## src/rtl/ifu.sv

```systemverilog
// Instruction fetch unit: owns the PC, fetches one word at a time, hands it to decode, waits for commit.
// Optional IFU_PERF_EN adds fetch/stall performance counters.
module ifu #(
  parameter logic [31:0] RESET_PC = 32'h8000_0000
) (
  input  logic        clk,
  input  logic        rst,
  output logic        imem_req_valid,
  input  logic        imem_req_ready,
  output logic [31:0] imem_req_addr,
  input  logic        imem_rsp_valid,
  input  logic [31:0] imem_rsp_data,
  input  logic        imem_rsp_err,
  output logic        inst_valid,
  input  logic        inst_ready,
  output logic [31:0] inst,
  output logic [31:0] inst_pc,
  input  logic        commit_valid,
  input  logic [31:0] commit_next_pc,
  output logic        fetch_fault
`ifdef IFU_PERF_EN
  ,
  output logic [31:0] perf_fetch_cnt,
  output logic [31:0] perf_stall_cnt
`endif
);

  typedef enum logic [2:0] {
    IDLE  = 3'd0,
    REQ   = 3'd1,
    WAIT  = 3'd2,
    HOLD  = 3'd3,
    EXEC  = 3'd4,
    FAULT = 3'd5
  } state_t;

  state_t      state_q, state_d;
  logic [31:0] pc_q, pc_d;
  logic [31:0] inst_q, inst_d;
  logic [31:0] inst_pc_q, inst_pc_d;
  logic        req_valid_q, req_valid_d;
  logic        inst_valid_q, inst_valid_d;
  logic        fault_q, fault_d;
`ifdef IFU_PERF_EN
  logic [31:0] fetch_cnt_q, fetch_cnt_d;
  logic [31:0] stall_cnt_q, stall_cnt_d;
`endif

  // Next-state and datapath; handshake outputs are registered copies of the next state.
  always_comb begin
    state_d   = state_q;
    pc_d      = pc_q;
    inst_d    = inst_q;
    inst_pc_d = inst_pc_q;
`ifdef IFU_PERF_EN
    fetch_cnt_d = fetch_cnt_q;
    stall_cnt_d = stall_cnt_q;
`endif
    case (state_q)
      IDLE: state_d = REQ;
      REQ: begin
        if (imem_req_ready) state_d = WAIT;
`ifdef IFU_PERF_EN
        else stall_cnt_d = stall_cnt_q + 32'd1;
`endif
      end
      WAIT: begin
        if (imem_rsp_valid) begin
          inst_pc_d = pc_q;
          if (imem_rsp_err) begin
            state_d = FAULT;
          end else begin
            inst_d  = imem_rsp_data;
            state_d = HOLD;
`ifdef IFU_PERF_EN
            fetch_cnt_d = fetch_cnt_q + 32'd1;
`endif
          end
        end
`ifdef IFU_PERF_EN
        else stall_cnt_d = stall_cnt_q + 32'd1;
`endif
      end
      HOLD: if (inst_ready) state_d = EXEC;
      EXEC: begin
        if (commit_valid) begin
          // A misaligned target faults without disturbing the PC.
          if (commit_next_pc[1:0] != 2'b00) begin
            state_d = FAULT;
          end else begin
            pc_d    = commit_next_pc;
            state_d = REQ;
          end
        end
      end
      FAULT:   state_d = FAULT;
      default: state_d = FAULT;
    endcase
    req_valid_d  = (state_d == REQ);
    inst_valid_d = (state_d == HOLD);
    fault_d      = (state_d == FAULT);
  end

  always_ff @(posedge clk or posedge rst) begin
    if (rst) begin
      state_q      <= IDLE;
      pc_q         <= RESET_PC;
      inst_q       <= 32'd0;
      inst_pc_q    <= RESET_PC;
      req_valid_q  <= 1'b0;
      inst_valid_q <= 1'b0;
      fault_q      <= 1'b0;
`ifdef IFU_PERF_EN
      fetch_cnt_q  <= 32'd0;
      stall_cnt_q  <= 32'd0;
`endif
    end else begin
      state_q      <= state_d;
      pc_q         <= pc_d;
      inst_q       <= inst_d;
      inst_pc_q    <= inst_pc_d;
      req_valid_q  <= req_valid_d;
      inst_valid_q <= inst_valid_d;
      fault_q      <= fault_d;
`ifdef IFU_PERF_EN
      fetch_cnt_q  <= fetch_cnt_d;
      stall_cnt_q  <= stall_cnt_d;
`endif
    end
  end

  assign imem_req_valid = req_valid_q;
  assign imem_req_addr  = pc_q;
  assign inst_valid     = inst_valid_q;
  assign inst           = inst_q;
  assign inst_pc        = inst_pc_q;
  assign fetch_fault    = fault_q;
`ifdef IFU_PERF_EN
  assign perf_fetch_cnt = fetch_cnt_q;
  assign perf_stall_cnt = stall_cnt_q;
`endif

endmodule

```

## config.mk

```make
export PLATFORM = asap7
export DESIGN_NAME = ifu
export DESIGN_NICKNAME = d
export VERILOG_FILES = /design/src/rtl/ifu.sv
export SDC_FILE = /design/constraint.sdc
export NUM_CORES = 1
export LEC_CHECK = 0
export ABC_AREA = 1
export ABC_CLOCK_PERIOD_IN_PS = 400
export BUFFER_PORTS_ARGS = -buffer_cell BUFx2_ASAP7_75t_R
export CAP_MARGIN = 10
export CORE_MARGIN = 1.2
export CORE_UTILIZATION = 32
export CORNER = BC
export DETAILED_ROUTE_END_ITERATION = 8
export PLACE_DENSITY_LB_ADDON = 0.1
export SYNTH_ARGS = -nofsm -noshare
export SYNTH_HDL_FRONTEND = slang
export SYNTH_SLANG_ARGS = --single-unit
```

## constraint.sdc

```tcl
# times in ps, capacitances in fF
create_clock -name clk -period 400 [get_ports clk]
set_clock_uncertainty 5 [all_clocks]
set_input_delay 20 -clock clk [delete_from_list [all_inputs] [get_ports clk]]
set_output_delay 20 -clock clk [all_outputs]
set_load 1 [all_outputs]
```

==> metrics, run 1 <==
status=complete, no violations; antenna violation net count after detailed routing=0; end-of-flow core utilization=48.5%; Peak Freq=3410 MHz; path category of the worst min-delay check=primary input to asynchronous set/reset pin; pin count of the biggest net entering global routing=65; row count=53; Layout area overhead=48.1%; fraction of the yosys area taken by sequential cells=57.1%; Critical Path End Type=register; Final Max Tran Viols=0; Critical Path Fanout Max=64; GP Congestion=0.529; maximum cell stage delay along the critical path=66 ps; Gate Count Post-Synth=459; master cell of the clock root buffer=BUFx4_ASAP7_75t_R; startpoint class of the critical path=register; GRT overflow=0; number of nets in the finished design=970; power per cell area=11,300 nW/um2; setup-violating endpoint count in the final report=0; fraction of final layout cells sized beyond drive strength 1=48.3%; global-route usage over all layers=6.54%; IO Count=170; mean area per synthesized cell=0.148 um2; cells resized by post-CTS repair=0; clock tree from TritonCTS=done; number of buffers added by the clock tree synthesis step=9; average routed wire per standard cell=1.50 um; worst vdd ir=3040 uV; vias post-DR=5,240; WP buf/inv=2; number of diodes=0; Vias/cell=5.19; wire length of the first global-routing pass=2430 um; number of hold-slack violations in the final timing report=0; clk slew on worst S/H paths=21 ps; setup repair after global routing missed its margin=no; final period demand of the worst path=293 ps; via count of the first global-routing pass=5,244; actual transition at the worst max-transition pin=151 ps; H-tree levels=3; leakage=0.0546 uW; number of synthesis warnings=1; number of flip-flops and latches in the synthesized netlist=102; count of unresolved DRC violations after routing=0; series of cell instances along the critical path=NAND2x2 > NOR2x2 > NAND2x2 > NOR2x2 > BUFx6f > NOR2x1 > AO21x1 > BUFx2; Post-Synthesis Cell Area=67.7 um2; type of the worst setup path=register to register; Worst EP required=431 ps; number of DRC markers after the initial detailed-route iteration=66; clock sink count=102; Max Root-Sink Buffers=2; # hold bufs at CTS=158; Die X-Extent=16.9 um; number of max-cap violations=0; cell area after layout=100 um2; period utilization=73.2%; source-to-sink clock delay at the later pin of the worst-skew pair=50 ps; placement-stage cell area=85.5 um2; data arrival time of the worst path=324 ps; DRT Pass-1 Iters=3; area inside the core boundary=207 um2; commonest non-fill, non-tap cell in the layout=BUFx2_ASAP7_75t_R; full die area=287 um2; Die Ht=16.9 um; cell class contributing the biggest share of worst-path delay=simple AND/OR/NAND/NOR gates; total design power=1140 uW; count of port buffers added during placement=169; worst relative slew slack=52.7%; effective utilization at floorplan=32.7%; post-synth cell types=21; detailed-placement wirelength estimate=1090 um; setup total negative slack=0 ps; master of the slowest instance on the critical path=DFFASRHQNx1_ASAP7_75t_R; count of buffers added by post-CTS timing repair for setup=0; commonest cells after routing, fill and taps aside=BUFx2_ASAP7_75t_R (345), INVx1_ASAP7_75t_R (105), DFFASRHQNx1_ASAP7_75t_R (102), TIEHIx1_ASAP7_75t_R (102), NOR2x1_ASAP7_75t_R (70); routed wire length=1510 um
Yosys cell counts:
cell type | number | area share [%]
AND2x2_ASAP7_75t_R | 4 | 0.52
AO21x1_ASAP7_75t_R | 36 | 4.6
AO21x2_ASAP7_75t_R | 28 | 4.2
AOI21x1_ASAP7_75t_R | 3 | 0.52
BUFx12f_ASAP7_75t_R | 3 | 1.2
BUFx2_ASAP7_75t_R | 9 | 0.97
BUFx3_ASAP7_75t_R | 1 | 0.13
BUFx4f_ASAP7_75t_R | 3 | 0.52
BUFx6f_ASAP7_75t_R | 6 | 1.3
DFFASRHQNx1_ASAP7_75t_R | 102 | 57
INVx1_ASAP7_75t_R | 106 | 6.8
INVx2_ASAP7_75t_R | 2 | 0.17
NAND2x1_ASAP7_75t_R | 42 | 5.4
NAND2x2_ASAP7_75t_R | 2 | 0.43
NAND3x1_ASAP7_75t_R | 4 | 0.95
NOR2x1_ASAP7_75t_R | 70 | 9.0
NOR2x2_ASAP7_75t_R | 2 | 0.43
NOR3x1_ASAP7_75t_R | 4 | 0.95
OA21x2_ASAP7_75t_R | 30 | 4.5
OR2x2_ASAP7_75t_R | 1 | 0.13
TIEHIx1_ASAP7_75t_R | 1 | 0.065
power by group:
| part | switching (uW) | internal, uW | leakage [uW] |
|---|---|---|---|
| combinational | 153 | 235 | 0.0409 |
| sequential | 80.0 | 419 | 0.0120 |
| clock | 125 | 123 | 0.00168 |
| total | 358 | 777 | 0.0546 |
flip-flops by register name (all words and copies together) (netlist names):
register / count
fetch_fault: 1
imem_req_addr: 32
imem_req_valid: 1
inst: 32
inst_pc: 32
inst_valid: 1
state_q: 3
kinds of logic after synthesis:
family          after synthesis  share of synthesized area [%]
buf+inv                     130                           11.1
simple gates                129                           17.9
other cells                   1                         0.0646
compound gates               97                           13.9
flops                       102                           57.1
per-layer routing:
layer | vias to the layer above | GRT usage [%] | wire length (um) | part of all wire, %
M6 | 0 | 0 | 0 | 0
M3 | 253 | 13.7 | 772 | 51
M2 | 2744 | 13.5 | 544 | 36
M4 | 113 | 1.85 | 109 | 7.2
M5 | 0 | 2.84 | 87 | 5.7
M7 | - | 0 | 0 | 0
M1 | 2130 | - | - | -
worst reg2reg max path, delay by kind of cell (launching register included):
kind                   cells  stage delay [ps]
AO/OA/AOI/OAI              1               14
AND/OR/NAND/NOR            5              155
buffers and inverters      2               40
flip-flops                 1               66
stage by stage:
step,hold WS [ps],std cells,setup slack [ps]
after CTS,0.144,991,118
after detailed placement,30.1,818,133
after global routing,0.0428,1009,94.3
final,0.262,1009,107
after floorplan,17.9,560,107
after global placement,30.1,818,137
cell type report:
class                   count  area [um2]
multi-input cells         226        21.7
repair buffers            350        25.7
tie cells                 102        4.46
inverters                 108        4.77
flip-flops and latches    102        38.7
clock buffers              14        1.91
clock inverters             1       0.102
well taps                 106        3.09
fillers                  1149         107
final timing paths:
check | slack, ps | cells after the start | start | end
max | 107 | 8 | state_q[2] | inst[27]
min | 0.3 | 2 | rst | inst[31]
max reg2reg | 107 | 8 | state_q[2] | inst[27]
min reg2reg | 43 | 2 | inst_pc[2] | inst_pc[2]
max in group asynchronous | 302 | 3 | rst | inst_pc[1]
min in group clk | 2 | 4 | imem_rsp_valid | state_q[1]
Note: power is estimated with default switching activity, not from simulation.
==> run 2, diff against run 1 <==
--- a/config.mk
+++ b/config.mk
@@ -6,7 +6,7 @@
 export NUM_CORES = 1
 export LEC_CHECK = 0
 export ABC_AREA = 1
-export ABC_CLOCK_PERIOD_IN_PS = 400
+export ABC_CLOCK_PERIOD_IN_PS = 250
 export BUFFER_PORTS_ARGS = -buffer_cell BUFx2_ASAP7_75t_R
 export CAP_MARGIN = 10
 export CORE_MARGIN = 1.2
==> constraint.sdc (replaced) <==
# times in ps, capacitances in fF
create_clock -name clk -period 250 [get_ports clk]
set_clock_uncertainty 5 [all_clocks]
set_input_delay 12.5 -clock clk [delete_from_list [all_inputs] [get_ports clk]]
set_output_delay 12.5 -clock clk [all_outputs]
set_load 1 [all_outputs]
==> run 2 against run 1 <==
Effect of this change:
- via count grew 4.5%
- clock-buffer cell count is 3 lower
- sequential share of layout area down 0.73 points
- clock power grew 43%
- non-clock buffer count rose by 27
- global-route usage increased by 0.30 points
- worst setup slack worse by 85 ps
- hold slack improved by 3.7 ps
- largest power group unchanged
- highest routed layer unchanged
==> metrics, run 2 (synthesis results as in run 1) <==
WHS Endpoint=fetch_fault; Hold Path Stages=6; startpoint of the most critical register-to-register path=state_q[2]; WP buf/inv=2; Layout area overhead=51.0%; DRT Pass-1 Iters=3; actual transition at the worst max-transition pin=115 ps; maximum cell stage delay along the critical path=67 ps; Final Max Tran Viols=0; number of DRC markers after the initial detailed-route iteration=93; leakage=0.0578 uW; source-to-sink clock delay at the later pin of the worst-skew pair=50 ps; Critical Path Fanout Max=20; count of unresolved DRC violations after routing=0; setup repair after global routing missed its margin=no; status=complete, no violations; GRT overflow=0; vias post-DR=5,478; cell class contributing the biggest share of worst-path delay=simple AND/OR/NAND/NOR gates; count of port buffers added during placement=169; data arrival time of the worst path=260 ps; setup-violating endpoint count in the final report=0; via count of the first global-routing pass=5,424; post-placement setup slack=38.3 ps; GP Congestion=0.537; number of hold-slack violations in the final timing report=0; type of the worst setup path=register to register; fraction of final layout cells sized beyond drive strength 1=49.8%; master of the slowest instance on the critical path=DFFASRHQNx1_ASAP7_75t_R; wire length of the first global-routing pass=2540 um; average routed wire per standard cell=1.51 um; commonest cells after routing, fill and taps aside=BUFx2_ASAP7_75t_R (368), INVx1_ASAP7_75t_R (105), DFFASRHQNx1_ASAP7_75t_R (102), TIEHIx1_ASAP7_75t_R (102), NOR2x1_ASAP7_75t_R (70); series of cell instances along the critical path=NAND2x2 > NOR2x2 > NAND2x2 > NOR2x2 > BUFx3 > NOR2x1 > AO21x2 > BUFx2; number of buffers added by the clock tree synthesis step=9; reg-to-reg critical path endpoint=inst[2]; clk slew on worst S/H paths=22 ps; period utilization=91.2%; pin count of the biggest net entering global routing=55; power per cell area=17,700 nW/um2; number of max-cap violations=0; setup slack of the worst register-to-register path=22 ps; global-route usage over all layers=6.84%; Vias/cell=5.29; Max Root-Sink Buffers=2; path category of the worst min-delay check=primary input to register; IO Count=170; M4 wirelength from detailed routing=115 um; worst relative slew slack=64.2%; detailed-placement wirelength estimate=1120 um; routed wire length=1570 um; effective utilization at floorplan=32.7%; number of diodes=0; antenna violation net count after detailed routing=0; row count=53; final period demand of the worst path=228 ps; area inside the core boundary=207 um2; cell count of the worst reg-to-reg path=8; hold path start=inst_ready; Critical Path End Type=register; Worst EP required=282 ps; Setup crit start=state_q[2]; Die X-Extent=16.9 um; worst vdd ir=6020 uV; master cell of the clock root buffer=BUFx4_ASAP7_75t_R; startpoint class of the critical path=register; Die Ht=16.9 um; setup total negative slack=0 ps; count of buffers added by post-CTS timing repair for setup=0; number of nets in the finished design=997; final critical-path setup slack=21.9 ps; sum of M3 wire segment lengths after detailed routing=780 um; total of fill cells in the finished design=1,183; length of routed wiring on M2=589 um; clock tree from TritonCTS=done; Peak Freq=4380 MHz; full die area=287 um2; clock sink count=102; commonest non-fill, non-tap cell in the layout=BUFx2_ASAP7_75t_R; H-tree levels=3
## run 2: power by group
part	internal, uW	switching (uW)	leakage [uW]
Combinational	403	252	0.0444
Clock	143	211	0.00133
Sequential	670	128	0.0120
## run 2: worst reg2reg max path, stage by stage, from the launching register on
cell                     delay (ps)
DFFASRHQNx1_ASAP7_75t_R          67
NAND2x2_ASAP7_75t_R              25
NOR2x2_ASAP7_75t_R               16
NAND2x2_ASAP7_75t_R              17
NOR2x2_ASAP7_75t_R               14
BUFx3_ASAP7_75t_R                31
NOR2x1_ASAP7_75t_R               16
AO21x2_ASAP7_75t_R               14
BUFx2_ASAP7_75t_R                13
## run 2: worst max-delay path by stage
stage	to	slack (ps)	cells past startpoint
finish	inst[2]	22	8
detailed placement	inst_valid	38	8
CTS	imem_req_addr[15]	22	5
floorplan	inst[10]	63	8
global route	inst[2]	13	8
global placement	imem_req_addr[15]	40	4
## run 2: area by class of cell
| class | instances | area (um2) | share of cell area (%) |
|---|---|---|---|
| Sequential cell | 102 | 38.7 | 37.8 |
| Timing Repair Buffer | 377 | 28.0 | 27.3 |
| Multi-Input combinational cell | 226 | 21.7 | 21.2 |
| Inverter | 108 | 4.77 | 4.66 |
| Tie cell | 102 | 4.46 | 4.36 |
| Tap cell | 106 | 3.09 | 3.02 |
| Clock buffer | 11 | 1.33 | 1.30 |
| Clock inverter | 4 | 0.350 | 0.342 |
## run 2: repair_timing
| item | 4_1_cts | 5_1_grt |
|---|---|---|
| hold buffers | 169 | 30 |
| hold endpoints to repair | 159 | 13 |
| gates resized for setup | 0 | 0 |
## run 2: metrics by stage
stage | instances | instance area, um2 | total power [uW] | util [%] | hold slack, ps
floorplan | 560 | 72.2 | 1140 | - | 10.4
global placement | 822 | 86.1 | 1320 | 41.6 | 17.0
detailed placement | 822 | 86.1 | 1320 | 41.6 | 16.9
CTS | 1006 | 100 | 1800 | 48.3 | -31.2
global route | 1036 | 102 | 1880 | 49.4 | 1.42
finish | 1036 | 102 | 1810 | 49.4 | 3.92
## run 2: per-layer routing
metal  global-route usage, %  share of wire [%]  vias up
M1                         -                  -     2184
M2                      14.3                 38     2913
M3                      14.4                 50      268
M4                      2.08                7.3      113
M5                      2.56                5.1        0
M6                         0                  0        0
M7                         0                  0        -
